`config.mk`:
```
export PLATFORM = ihp-sg13g2
export DESIGN_NAME = pipe_hazard_ctrl
export DESIGN_NICKNAME = d
export VERILOG_FILES = /design/src/rtl/pipe_ctrl_pkg.sv /design/src/rtl/pipe_hazard_ctrl_fwd_unit.sv /design/src/rtl/pipe_hazard_ctrl.sv
export SDC_FILE = /design/constraint.sdc
export NUM_CORES = 1
export LEC_CHECK = 0
export BUFFER_PORTS_ARGS = -buffer_cell sg13g2_buf_2
export CAP_MARGIN = 20
export CORE_UTILIZATION = 25
export CTS_CLUSTER_SIZE = 4
export DETAILED_ROUTE_END_ITERATION = 10
export PLACE_DENSITY = 0.51
export SYNTH_ARGS = -nofsm -noshare
export SYNTH_HDL_FRONTEND = slang
export SYNTH_SLANG_ARGS = --single-unit
export TNS_END_PERCENT = 20
```
`constraint.sdc`:
```
create_clock -name clk -period 2.6 [get_ports clk]
set_input_delay 0.26 -clock clk [delete_from_list [all_inputs] [get_ports clk]]
set_output_delay 0.26 -clock clk [all_outputs]
set_load 0.02 [all_outputs]
```
`src/rtl/pipe_ctrl_pkg.sv`:
```
// Shared types and constants for the RV32I pipeline hazard controller.
package pipe_ctrl_pkg;

    typedef enum logic [1:0] {
        ST_RUN           = 2'd0,
        ST_MEM_WAIT      = 2'd1,
        ST_MEM_WAIT_PEND = 2'd2
    } ctrl_state_e;

    typedef enum logic [1:0] {
        FWD_RF  = 2'b00,
        FWD_WB  = 2'b01,
        FWD_MEM = 2'b10
    } fwd_sel_e;

    localparam logic [4:0] REG_X0 = 5'd0;

endpackage

```
`src/rtl/pipe_hazard_ctrl_fwd_unit.sv`:
```
// Operand forwarding select for one EX source register; the younger MEM result wins over WB.
module fwd_unit
    import pipe_ctrl_pkg::*;
(
    input  logic [4:0] ex_rs,
    input  logic [4:0] mem_rd,
    input  logic       mem_regwrite,
    input  logic [4:0] wb_rd,
    input  logic       wb_regwrite,
    output logic [1:0] sel
);

    always_comb begin
        sel = FWD_RF;
        // x0 is hardwired to zero, so a write to it must never be forwarded
        if (mem_regwrite && (mem_rd != REG_X0) && (mem_rd == ex_rs)) begin
            sel = FWD_MEM;
        end else if (wb_regwrite && (wb_rd != REG_X0) && (wb_rd == ex_rs)) begin
            sel = FWD_WB;
        end
    end

endmodule

```
`src/rtl/pipe_hazard_ctrl.sv`:
```
// Stall/flush/forward sequencing for the 5-stage pipeline, holding EX mispredicts that
// arrive during a data-memory wait until the wait ends, plus saturating perf counters.
module pipe_hazard_ctrl
    import pipe_ctrl_pkg::*;
#(
    parameter int XLEN  = 32,
    parameter int CNT_W = 32
) (
    input  logic            clk,
    input  logic            rst,
    input  logic [4:0]      id_rs1,
    input  logic [4:0]      id_rs2,
    input  logic            id_use_rs1,
    input  logic            id_use_rs2,
    input  logic [4:0]      ex_rs1,
    input  logic [4:0]      ex_rs2,
    input  logic [4:0]      ex_rd,
    input  logic            ex_is_load,
    input  logic            ex_mispredict,
    input  logic [XLEN-1:0] ex_target,
    input  logic [4:0]      mem_rd,
    input  logic [4:0]      wb_rd,
    input  logic            mem_regwrite,
    input  logic            wb_regwrite,
    input  logic            mem_req,
    input  logic            dmem_ready,
    output logic            pc_stall,
    output logic            if_id_stall,
    output logic            id_ex_stall,
    output logic            ex_mem_stall,
    output logic            if_id_flush,
    output logic            id_ex_flush,
    output logic            mem_wb_bubble,
    output logic [1:0]      fwd_a,
    output logic [1:0]      fwd_b,
    output logic            redirect_valid,
    output logic [XLEN-1:0] redirect_pc,
    output logic [CNT_W-1:0] stall_cnt,
    output logic [CNT_W-1:0] flush_cnt
);

    ctrl_state_e     state, state_nxt;
    logic [XLEN-1:0] pend_target, pend_nxt;
    logic [1:0]      fwd_a_raw, fwd_b_raw;
    logic            mem_wait;
    logic            load_use;

    fwd_unit u_fwd_a (
        .ex_rs        (ex_rs1),
        .mem_rd       (mem_rd),
        .mem_regwrite (mem_regwrite),
        .wb_rd        (wb_rd),
        .wb_regwrite  (wb_regwrite),
        .sel          (fwd_a_raw)
    );

    fwd_unit u_fwd_b (
        .ex_rs        (ex_rs2),
        .mem_rd       (mem_rd),
        .mem_regwrite (mem_regwrite),
        .wb_rd        (wb_rd),
        .wb_regwrite  (wb_regwrite),
        .sel          (fwd_b_raw)
    );

    assign mem_wait = mem_req & ~dmem_ready;
    assign load_use = ex_is_load && (ex_rd != REG_X0) &&
                      ((id_use_rs1 && (id_rs1 == ex_rd)) ||
                       (id_use_rs2 && (id_rs2 == ex_rd)));

    // Outputs are forced low for the whole time rst is held, even though they are combinational
    assign fwd_a = rst ? 2'b00 : fwd_a_raw;
    assign fwd_b = rst ? 2'b00 : fwd_b_raw;

    always_comb begin
        state_nxt      = state;
        pend_nxt       = pend_target;
        pc_stall       = 1'b0;
        if_id_stall    = 1'b0;
        id_ex_stall    = 1'b0;
        ex_mem_stall   = 1'b0;
        if_id_flush    = 1'b0;
        id_ex_flush    = 1'b0;
        mem_wb_bubble  = 1'b0;
        redirect_valid = 1'b0;
        redirect_pc    = '0;
        if (!rst) begin
            if (mem_wait) begin
                pc_stall      = 1'b1;
                if_id_stall   = 1'b1;
                id_ex_stall   = 1'b1;
                ex_mem_stall  = 1'b1;
                mem_wb_bubble = 1'b1;
                // EX is frozen, so a mispredict seen now is parked until the wait ends
                if (state != ST_MEM_WAIT_PEND) begin
                    if (ex_mispredict) begin
                        state_nxt = ST_MEM_WAIT_PEND;
                        pend_nxt  = ex_target;
                    end else begin
                        state_nxt = ST_MEM_WAIT;
                    end
                end
            end else if (state == ST_MEM_WAIT_PEND) begin
                state_nxt      = ST_RUN;
                redirect_valid = 1'b1;
                redirect_pc    = pend_target;
                if_id_flush    = 1'b1;
                id_ex_flush    = 1'b1;
            end else begin
                state_nxt = ST_RUN;
                if (ex_mispredict) begin
                    redirect_valid = 1'b1;
                    redirect_pc    = ex_target;
                    if_id_flush    = 1'b1;
                    id_ex_flush    = 1'b1;
                end else if (load_use) begin
                    pc_stall    = 1'b1;
                    if_id_stall = 1'b1;
                    id_ex_flush = 1'b1;
                end
            end
        end
    end

    always_ff @(posedge clk or posedge rst) begin
        if (rst) begin
            state       <= ST_RUN;
            pend_target <= '0;
        end else begin
            state       <= state_nxt;
            pend_target <= pend_nxt;
        end
    end

    // Only redirect-driven flushes are counted; load-use bubbles are excluded
    always_ff @(posedge clk or posedge rst) begin
        if (rst) begin
            stall_cnt <= '0;
            flush_cnt <= '0;
        end else begin
            if (pc_stall && (stall_cnt != {CNT_W{1'b1}})) begin
                stall_cnt <= stall_cnt + CNT_W'(1);
            end
            if (redirect_valid && (flush_cnt != {CNT_W{1'b1}})) begin
                flush_cnt <= flush_cnt + CNT_W'(1);
            end
        end
    end

endmodule

```
== Word level (Yosys, flattened, before mapping) ==
Index checks and enable logic that the tools add are counted.
Word-level totals
  input bits: 77
  word-level logic and storage cells: 66
  bits in registers: 98
  output and inout bits: 108
Operators by class
  equality and inequality tests: 11
  bitwise logic cells: 3
  reductions and logical operators: 18
  mux-type cells: 28
  $add $sub $neg: 2
Operators with widths (count)
  two-way mux 32 bit: 4
  adder 32 x 1 -> 32 bit (second input constant): 2
  != test 32 bit (second input constant): 2
  equality test 5 bit: 6
  two-way mux 1 bit: 17
  nonzero test 5 bit: 3
  two-way mux 2 bit: 7
  logical AND 1 bit: 12
  AND reduction 4 bit: 1
  equality test 2 bit (second input constant): 1
  != test 2 x 1 -> 1 bit (second input constant): 1
  != test 2 bit (second input constant): 1
  inverter 1 bit: 2
  AND reduction 2 bit: 1
  AND 1 bit: 1
  logical OR 1 bit: 1

== Logic depth before layout (Yosys ltp) ==
Gate-level depths: netlist of the first run.
  word-level depth: 10
  mapped depth: 11
  depth with buffers taken out: 9

== By module ==
From an unflattened synthesis of the first run, not the netlist that was laid out.
Unflattened totals
  cells, all modules: 546
  area total of the unflattened synthesis: 9578.2 um^2
By module, submodules not included
  pipe_hazard_ctrl: area an instance 9062.9 um^2, cells each 506, sequential area each 4800.9 um^2, instances 1
  fwd_unit: area an instance 257.6 um^2, cells each 20, sequential area each 0.0 um^2, instances 2

== Least setup slack after synthesis of the first run ==
OpenSTA, ideal clock, no wires.
  path kind: input-to-reg
  start point: in rst
  end point: reg flush_cnt[17]
  cell stages on the path: 10
  slack: 272 ps
  required time: 2475 ps
  buffers on the path: 2
  arrival time: 2203 ps
  library setup time: 125 ps
  path through: inv_2 nand2_2 a21o_1 buf_4 inv_4 and4_1 and3_1 buf_1 and4_1 xor2_1
On the way
  longest elaborated chain between the ends: 2
Ends and longest elaborated chain
  start: declaration: RTL line pipe_hazard_ctrl.sv:10  | input logic rst,
  two-way mux 1 bit
  net if_id_flush: RTL line pipe_hazard_ctrl.sv:31  | output logic if_id_flush,
  logical AND 1 bit: RTL line pipe_hazard_ctrl.sv:144  | if (redirect_valid && (flush_cnt != {CNT_W{1'b1}})) begin
  end signal: assignment: RTL line pipe_hazard_ctrl.sv:145  | flush_cnt <= flush_cnt + CNT_W'(1);
  end: declaration: RTL line pipe_hazard_ctrl.sv:39  | output logic [CNT_W-1:0] flush_cnt
The timed path passes the listed nets, and every way through them passes these cells.
A chain may end at the register's enable or synchronous reset.

== Worst setup path after layout of the first run ==
  start point: reg state[0]
  end point: out redirect_pc[25]
On the way
  longest elaborated chain between the ends: 4
Ends and longest elaborated chain
  start: declaration: RTL line pipe_hazard_ctrl.sv:42  | ctrl_state_e state, state_nxt;
  start signal: assignment: RTL line pipe_hazard_ctrl.sv:130  | state <= state_nxt;
  equality test 2 bit: RTL line pipe_hazard_ctrl.sv:103  | end else if (state == ST_MEM_WAIT_PEND) begin
  two-way mux 32 bit: RTL line pipe_hazard_ctrl.sv:103
  two-way mux 32 bit: RTL line pipe_hazard_ctrl.sv:88  | if (mem_wait) begin
  two-way mux 32 bit: RTL line pipe_hazard_ctrl.sv:87  | if (!rst) begin
  end: declaration: RTL line pipe_hazard_ctrl.sv:37  | output logic [XLEN-1:0] redirect_pc,
No other way between the ends.

==> results of run 1 <==
registers in the layout (all words and copies together) (netlist names):
name and flops:
flush_cnt 32, pend_target 32, stall_cnt 32, state 2
power groups by stage:
stage / combinational (mW) / clock [mW] / sequential (mW)
finish: 0.471 / 1.43 / 2.40
global route: 0.517 / 1.53 / 2.42
CTS: 0.478 / 1.47 / 2.41
detailed placement: 0.481 / 0 / 2.42
global placement: 0.474 / 0 / 2.42
floorplan: 0.242 / 0 / 2.44
critical path, stage by stage (launching register included):
cell and delay [ns]:
dfrbpq_1 0.20, nand2b_1 0.21, a21o_1 0.25, buf_1 0.18, buf_1 0.16, buf_1 0.16, a21oi_1 0.09, buf_2 0.12
stage by stage:
| step | instance area, um2 | power (mW) |
|---|---|---|
| 2_1_floorplan | 9533 | 2.684 |
| 5_1_grt | 12150 | 4.474 |
| 4_1_cts | 12150 | 4.350 |
| 3_5_place_dp | 11330 | 2.901 |
| 6_report | 12150 | 4.300 |
| 3_3_place_gp | 11310 | 2.897 |
metal layers:
layer	GRT usage	part of all wire	vias up
Metal1	-	-	2362
Metal2	0.1235	0.50	1974
Metal3	0.09958	0.49	37
Metal4	0	0.0050	4
Metal5	0	0.00054	-
synth_stat cells, drive strengths merged, types with 13 or more instances:
| cell | instances |
|---|---|
| mux2 | 37 |
| buf | 33 |
| a21oi | 35 |
| and4 | 14 |
| inv | 13 |
| nand2 | 83 |
| dfrbpq | 98 |
| and2 | 17 |
| nand3 | 26 |
| nand4 | 27 |
| xnor2 | 47 |
| xor2 | 37 |
cell type report:
cell class | instances | area, um2
multi-input combinational | 388 | 4398
sequential | 98 | 4801
clock inverter | 14 | 76.20
fill | 2487 | 25420
clock buffer | 17 | 749.3
inverter | 13 | 78.02
timing repair buffer | 234 | 2050
cell families (layout without fill, tap and decap cells):
family	count (synthesis)	in the layout	share of synthesized area
AOI/OAI and AO/OA	47	47	0.04681
xor gates and xnor gates	84	84	0.1279
buffers and inverters	46	278	0.03502
DFF	98	98	0.5036
muxes	37	37	0.07061
and+or+nand+nor	220	220	0.2160
worst min path at each step:
stage	startpoint	endpoint	slack, ns	cells after the start
after floorplan	state[1]	state[1]	0.29	2
after global placement	flush_cnt[21]	flush_cnt[21]	0.28	1
after detailed placement	flush_cnt[21]	flush_cnt[21]	0.28	1
after CTS	ex_target[26]	pend_target[26]	0.13	2
after global routing	ex_target[12]	pend_target[12]	0.06	2
final	ex_target[26]	pend_target[26]	0.15	2
==> flow_summary.yaml, run 1 <==
logic_synthesis:
  synth.distinct_cells: 31
  synth_seq_area_share: 0.5036
  synth.net_count: 609
  synth-seq-cells: 98
  ys_warn_count: 1
  yosysTopAreaCell: "dfrbpq_1"
  synth_top_cell_area_share: 0.5036
  syn_inst: 532
  avgSynthCellArea_um2: 17.92
  synth.area.top_cells: "dfrbpq_1 (50%), xnor2_1 (7.2%), mux2_1 (6.9%)"
  ys.flop_type: "dfrbpq_1"
  synth_area_mm2: 0.009533
timing:
  rsz0062_at_grt: "false"
  timing.final.crit_share: 0.7437
  fin_hold_ws_ns: 0.1467
  fin_crit_ns: 1.934
  report.final.setup_viol: 0
  max_slew_margin: 0.8246
  setup_slack_ns: 0.6664
  drv_fanout: 1
  drv_slew: 0
  worst_pin_slew_ns: 0.4398
  fmax_ghz: 0.5172
  finalHoldViolCount: 0
  finalClockSkew_ns: 0.02034
  tns_ns: 0
route:
  drt_wl_total_mm: 22.08
  vias: 4377
  post-route-drc-count: 0
  route.metal4.wl_um: 111
  ant_nets: 0
  vias_per_cell: 5.729
  dr_wl_metal3_mm: 10.90
  drt_iter0_drc: 173
  wl_per_cell_um: 28.90
  drt_pass1_iterations: 4
  wirelength_metal2_mm: 11.05
worst_setup_path:
  critPathMaxFanout: 8
  worst_setup_path_end_kind: "output port"
  r2r_cells: 9
  worstPathArrival_ns: 1.67
  crit_start: "state[0]"
  cp-start-kind: "flip-flop"
  r2r-end: "stall_cnt[8]"
  regToRegStartpoint: "state[1]"
  crit_required_ns: 2.34
  cp-endpoint: "redirect_pc[25]"
  worstSetupPathType: "reg -> out"
  r2r_setup_slack_ns: 0.72
die:
  coreArea_mm2: 0.03757
  die-area_mm2: 0.05302
  taps: 0
  die_width_um: 230.3
  fp-row-count: 51
  die_h_um: 230.3
  io_pins: 185
  start_util: 0.2537
pwr:
  pwr-share-seq: 0.559
  intPower_mw: 3.468
  p_clk_frac: 0.332
  ir_drop_v: 0.004408
  power.switching_mw: 0.8303
  leakagePower_nw: 1652
  switching_share: 0.1931
  combPwrFrac: 0.109
  power_density_mw_per_mm2: 353.8
job:
  maxCapViolCount: 0
global_routing:
  grt_pass1_vias: 4811
  antenna_found_initial: 0
  grt_overflow: 0
  grt_pass1_wl_mm: 33.29
  grt.total_usage: 0.05532
  grt_max_degree: 17
finish:
  final_util: 0.3235
  nets: 829
  antenna_cells: 0
  mostFrequentLayoutCells: "buf_2 (185), dfrbpq_1 (98), nand2_1 (81), buf_1 (48), xnor2_1 (47)"
  instances_no_fill: 764
  area_growth_pct: 27.48
  drive_gt1_frac: 0.2775
  final_common_cell: "buf_2"
clocking:
  cts_root_buffer: "buf_8"
  cts_sinks: 98
  cts_tree: "done"
  htree_levels: 4
  cts.path.max_buffers: 2
  cts_setup_buffers: 0
  cts-resized-gates: 0
  cts_buffers: 17
  cts.clk_slew.worst_paths_ns: 0.03
  ctsHoldBuffers: 0
  clock_latency_ns: 0.31
place:
  dp_cells: 733
  dp_slack_ns: 0.4972
  hpwl_mm: 17.92
  gp_congestion: 0.5894
  io_buffers: 184
hold_path:
  min_path_type: "in -> reg"
outcome:
  violations: "max-fanout violations"
  status: "finished with violations"
(Power assumes the default switching activity.)
==> run 2: changes to the inputs <==
- ABC_AREA: not set -> 1
- PLACE_DENSITY: 0.51 -> 0.53
- clock period: 2.6 -> 1.68 ns (I/O delays scaled with it)
==> flow_summary.yaml, run 2 <==
outcome:
  status: "finished with violations"
  violations: "max-fanout violations, negative setup slack"
pwr:
  p_clk_frac: 0.328
  combPwrFrac: 0.146
  ir_drop_v: 0.01241
  pwr-share-seq: 0.526
  p_total_mw: 6.724
  switching_share: 0.2000
  intPower_mw: 5.378
  power_density_mw_per_mm2: 467.3
  leakagePower_nw: 1643
  power.switching_mw: 1.345
place:
  io_buffers: 184
  hpwl_mm: 19.48
  dp_slack_ns: -0.6554
  dp_cells: 983
  dpl_cell_area_mm2: 0.01265
  gp_congestion: 0.5890
logic_synthesis:
  synth.net_count: 763
  syn_inst: 686
  synth-seq-cells: 98
  synth_area_mm2: 0.01016
  synth_seq_area_share: 0.4723
  synth_top_cell_area_share: 0.4723
  synth.most_common_cell: "nor2_1"
  synth.area.top_cells: "dfrbpq_1 (47%), nor2_1 (8.1%), xnor2_1 (7.0%)"
  yosys-top-cells-count: "nor2_1 (114), dfrbpq_1 (98), nand2_1 (78), inv_1 (73), a21oi_1 (67)"
  avgSynthCellArea_um2: 14.82
  synth.distinct_cells: 28
  yosysTopAreaCell: "dfrbpq_1"
  ys_warn_count: 1
  ys.flop_type: "dfrbpq_1"
timing:
  fin_hold_ws_ns: 0.05903
  finalHoldViolCount: 0
  drv_fanout: 1
  max_slew_margin: 0.9023
  drv_slew: 0
  timing.final.crit_share: 1.376
  fmax_ghz: 0.4327
  rsz0062_at_grt: "true"
  worst_pin_slew_ns: 0.2449
  finalClockSkew_ns: 0.02470
  fin_crit_ns: 2.311
  setup_slack_ns: -0.6311
  tns_ns: -33.24
  report.final.setup_viol: 64
route:
  dr_wl_metal3_mm: 11.86
  post-route-drc-count: 0
  route.metal4.wl_um: 306
  wl_per_cell_um: 23.38
  vias_per_cell: 5.101
  drt_wl_total_mm: 25.32
  drt_pass1_iterations: 4
  vias: 5524
  drt_iter0_drc: 215
  wirelength_metal2_mm: 13.15
  ant_nets: 0
clocking:
  clock_latency_ns: 0.31
  cts_buffers: 17
  cts_tree: "done"
  cts.clk_slew.worst_paths_ns: 0.03
  htree_levels: 4
  cts_sinks: 98
  ctsHoldBuffers: 0
  cts.path.max_buffers: 2
  cts_root_buffer: "buf_8"
finish:
  reg_top3: "flush_cnt x32, pend_target x32, stall_cnt x32"
  drive_gt1_frac: 0.2807
  nets: 1148
  seq_area_mm2: 0.004812
  mostFrequentLayoutCells: "buf_2 (204), buf_1 (178), nor2_1 (111), dfrbpq_1 (92), inv_1 (86)"
  antenna_cells: 0
  final_util: 0.3640
  fillers: 2611
  final_common_cell: "buf_2"
  multi_input_area_mm2: 0.004730
  fin_area_mm2: 0.01439
  instances_no_fill: 1083
  area_growth_pct: 41.57
global_routing:
  grt.total_usage: 0.06070
  antenna_found_initial: 0
  grt_overflow: 0
  grt_max_degree: 17
  grt_pass1_vias: 6049
  grt_pass1_wl_mm: 39.24
worst_setup_path:
  r2r_setup_slack_ns: -0.63
  r2r-end: "stall_cnt[18]"
  crit_top_cell: "nand2_2"
  cp_top_family: "simple AND/OR/NAND/NOR gates"
  worst_setup_path_end_kind: "flip-flop"
  regToRegStartpoint: "stall_cnt[1]"
  cp_slowest_cell: "dfrbpq_2"
  worstPathArrival_ns: 2.49
  crit_cells: 24
  crit_chain: "nand2_2, nor2b_2, nand2_2, nor2_2, nand2_2, nor2b_2, nand2_2, nor2b_2, nand2_2, buf_2, nor2_2, nand3_1, nor3_2, nand4_1, nor3_1, nand4_1, nor3_2, nand2_2, nand2_2, buf_2, buf_8, buf_16, nand2_2, o21ai_1"
  worstSetupPathType: "reg -> reg"
  cp-start-kind: "flip-flop"
  critPathMaxFanout: 8
  r2r_cells: 24
  critPathBufInv: 4
  worst_path_largest_cell_delay_ns: 0.19
  crit_required_ns: 1.86
die:
  die-area_mm2: 0.05600
  coreArea_mm2: 0.03953
  die_width_um: 236.6
  die_h_um: 236.6
  fp-row-count: 52
  start_util: 0.2571
  taps: 0
  io_pins: 185
hold_path:
  whs_endpoint: "pend_target[14]"
  holdPathStages: 3
  min-delay-start: "ex_target[14]"
  min_path_type: "in -> reg"
job:
  maxCapViolCount: 0
[run 2: cell count changes after synthesis, sizes merged, moves of 10 or more]
cell,delta
xor2,-15
nor2b,+11
mux2,-34
nand4,-13
and2,-12
o21ai,+43
a21oi,+32
nor2,+105
and3,-10
and4,-14
inv,+61
[run 2: worst max path at each step]
| stage | start | to | slack (ns) |
|---|---|---|---|
| after floorplan | stall_cnt[0] | stall_cnt[27] | -0.71 |
| after global placement | flush_cnt[1] | flush_cnt[22] | -0.58 |
| after detailed placement | stall_cnt[1] | stall_cnt[3] | -0.66 |
| after CTS | flush_cnt[1] | flush_cnt[22] | -0.58 |
| after global routing | stall_cnt[1] | stall_cnt[3] | -0.80 |
| final | stall_cnt[1] | stall_cnt[18] | -0.63 |
[run 2: per-layer routing]
layer / track usage / part of all wire / vias to the layer above
Metal5: 0 / 0 / -
Metal1: - / - / 3064
Metal2: 0.1401 / 0.52 / 2407
Metal3: 0.1039 / 0.47 / 53
Metal4: 0.002171 / 0.012 / 0
[run 2: what timing repair did]
action                     in CTS  in global routing
setup buffers                  77                 10
setup endpoints to repair      86                 93
cloned                          0                  0
resized for setup              56                 24
pin swaps                      11                 10
hold endpoints to repair        0                  0
[run 2: worst min-delay path: cells and delay by family]
kind                   cells  cell delay [ns]
AOI/OAI and AO/OA          1             0.03
buffers and inverters      1             0.06
and+or+nand+nor            1             0.03
[run 2: power by group through the flow]
| stage | logic, mW | registers [mW] | clock network (mW) |
|---|---|---|---|
| 6_report | 0.983 | 3.54 | 2.21 |
| 5_1_grt | 1.11 | 3.55 | 2.36 |
| 4_1_cts | 0.980 | 3.53 | 2.26 |
| 3_5_place_dp | 0.843 | 3.56 | 0 |
| 3_3_place_gp | 0.836 | 3.55 | 0 |
| 2_1_floorplan | 0.396 | 3.63 | 0 |
[run 2: area by class of cell]
class / count / share of cell area
Clock buffer: 17 / 0.05207
Sequential cell: 98 / 0.3344
Inverter: 74 / 0.02850
Clock inverter: 14 / 0.005296
Timing Repair Buffer: 399 / 0.2510
Multi-Input combinational cell: 481 / 0.3287
[run 2: cells by family after synthesis]
kind of cell / count (synthesis) / share of synthesized area
and+or+nand+nor: 286 / 0.2321
AOI/OAI and AO/OA: 121 / 0.1101
buffers and inverters: 107 / 0.07872
DFF: 98 / 0.4723
xor gates and xnor gates: 71 / 0.1014
muxes: 3 / 0.005355
==> run 3: changes to the inputs <==
- ABC_AREA: 1 -> not set
==> flow_summary.yaml, run 3 (same netlist as run 1, synthesis figures left out) <==
clocking:
  clock_latency_ns: 0.30
  cts_tree: "done"
  cts.path.max_buffers: 2
  cts_root_buffer: "buf_8"
  cts_sinks: 98
  cts_buffers: 17
  cts.clk_slew.worst_paths_ns: 0.03
  cts_setup_buffers: 0
  htree_levels: 4
die:
  io_pins: 185
  die-area_mm2: 0.05302
  die_h_um: 230.3
  die_width_um: 230.3
  coreArea_mm2: 0.03757
  taps: 0
  fp-row-count: 51
  start_util: 0.2537
route:
  wl_per_cell_um: 28.95
  vias_per_cell: 5.714
  vias: 4417
  drt_iter0_drc: 118
  post-route-drc-count: 0
  ant_nets: 0
  drt_pass1_iterations: 4
  drt_wl_total_mm: 22.38
finish:
  reg_top3: "flush_cnt x32, pend_target x32, stall_cnt x32"
  drive_gt1_frac: 0.2898
  fin_area_mm2: 0.01227
  area_growth_pct: 28.68
  antenna_cells: 0
  final_common_cell: "buf_2"
  nets: 838
  instances_no_fill: 773
  mostFrequentLayoutCells: "buf_2 (194), dfrbpq_1 (98), nand2_1 (81), xnor2_1 (47), buf_1 (45)"
place:
  dpl_cell_area_mm2: 0.01142
  gp_congestion: 0.5814
  io_buffers: 184
  hpwl_mm: 17.92
  dp_slack_ns: 0.1510
  dp_cells: 742
timing:
  fin_crit_ns: 1.542
  drv_fanout: 1
  drv_slew: 0
  tns_ns: 0
  finalClockSkew_ns: 0.01232
  rsz0062_at_grt: "false"
  finalHoldViolCount: 0
  fmax_ghz: 0.6487
  report.final.setup_viol: 0
  setup_slack_ns: 0.1384
  timing.final.crit_share: 0.9176
  worst_pin_slew_ns: 0.2488
  max_slew_margin: 0.9008
global_routing:
  grt_pass1_wl_mm: 33.60
  grt.total_usage: 0.05589
  grt_overflow: 0
  grt_pass1_vias: 4727
  antenna_found_initial: 0
  grt_max_degree: 17
worst_setup_path:
  critPathMaxFanout: 8
  worst_path_largest_cell_delay_ns: 0.20
  r2r_cells: 8
  cp_slowest_cell: "dfrbpq_1"
  crit_chain: "nand2b_1, buf_2, buf_2, buf_2, buf_4, nand2_1, a21oi_1, buf_2"
  r2r_setup_slack_ns: 0.16
  crit_required_ns: 1.51
  worstPathArrival_ns: 1.37
  crit_top_cell: "buf_2"
  r2r-end: "stall_cnt[9]"
  worst_setup_path_end_kind: "output port"
  regToRegStartpoint: "stall_cnt[11]"
  worstSetupPathType: "reg -> out"
  cp-start-kind: "flip-flop"
pwr:
  ir_drop_v: 0.008869
  p_total_mw: 6.678
  leakagePower_nw: 1642
  power_density_mw_per_mm2: 544.3
outcome:
  violations: "max-fanout violations"
  status: "finished with violations"
hold_path:
  whs_endpoint: "pend_target[11]"
  min-delay-start: "ex_target[11]"
  holdPathStages: 2
  min_path_type: "in -> reg"
job:
  maxCapViolCount: 0
[run 3: changes by cell type in the layout (fill, tap and decap cells not counted), sizes merged, moves of 10 or more]
cell	before	now
buf	416	260
inv	88	27
mux2	3	37
nor2b	13	2
xor2	22	37
and3	2	12
a21oi	67	35
nor2	115	10
o21ai	50	7
and2	5	17
and4	0	14
nand4	14	27
[run 3: worst max path at each step]
stage | start | end | slack [ns] | cells after the start
6_report | state[0] | redirect_pc[10] | 0.14 | 8
5_1_grt | stall_cnt[10] | stall_cnt[9] | 0.02 | 8
4_1_cts | state[0] | redirect_pc[6] | 0.005 | 8
3_5_place_dp | ex_rd[1] | stall_cnt[9] | 0.15 | 9
3_3_place_gp | ex_rd[2] | stall_cnt[28] | 0.16 | 9
2_1_floorplan | rst | flush_cnt[17] | 0.11 | 10
[run 3: routing by layer]
metal | vias up | share of wire | wire length [um] | GRT usage
Metal3 | 36 | 0.45 | 10110 | 0.09271
Metal2 | 1994 | 0.53 | 11840 | 0.1348
Metal5 | - | 0.0010 | 23 | 0
Metal1 | 2382 | - | - | -
Metal4 | 5 | 0.018 | 394 | 0
[run 3: power breakdown]
part	switching (mW)	internal (mW)
clock network	0.754	1.45
registers	0.151	3.56
logic	0.397	0.360
[run 3: area by class of cell]
cell class / instances / area (um2)
repair buffers: 243 / 2154
fillers: 2498 / 25300
clock inverters: 14 / 76.20
flip-flops and latches: 98 / 4801
clock buffers: 17 / 749.3
multi-input cells: 388 / 4398
inverters: 13 / 88.91
[run 3: timing repair]
item,4_1_cts,5_1_grt
hold buffers,0,0
pin swaps,0,0
setup endpoints to repair,8,16
resized for setup,4,6
[run 3: per-stage QoR]
step	utilization	hold slack, ns
global route	0.3265	0.004384
global placement	0.3039	0.2789
finish	0.3265	0.06386
CTS	0.3260	0.04264
floorplan	-	0.2934
detailed placement	0.3039	0.2835
[run 3: critical path: cells and delay by family, from the launching register on]
family	cells	cell delay, ns
buffers and inverters	5	0.64
DFF	1	0.20
and+or+nand+nor	2	0.15
AOI/OAI and AO/OA	1	0.09
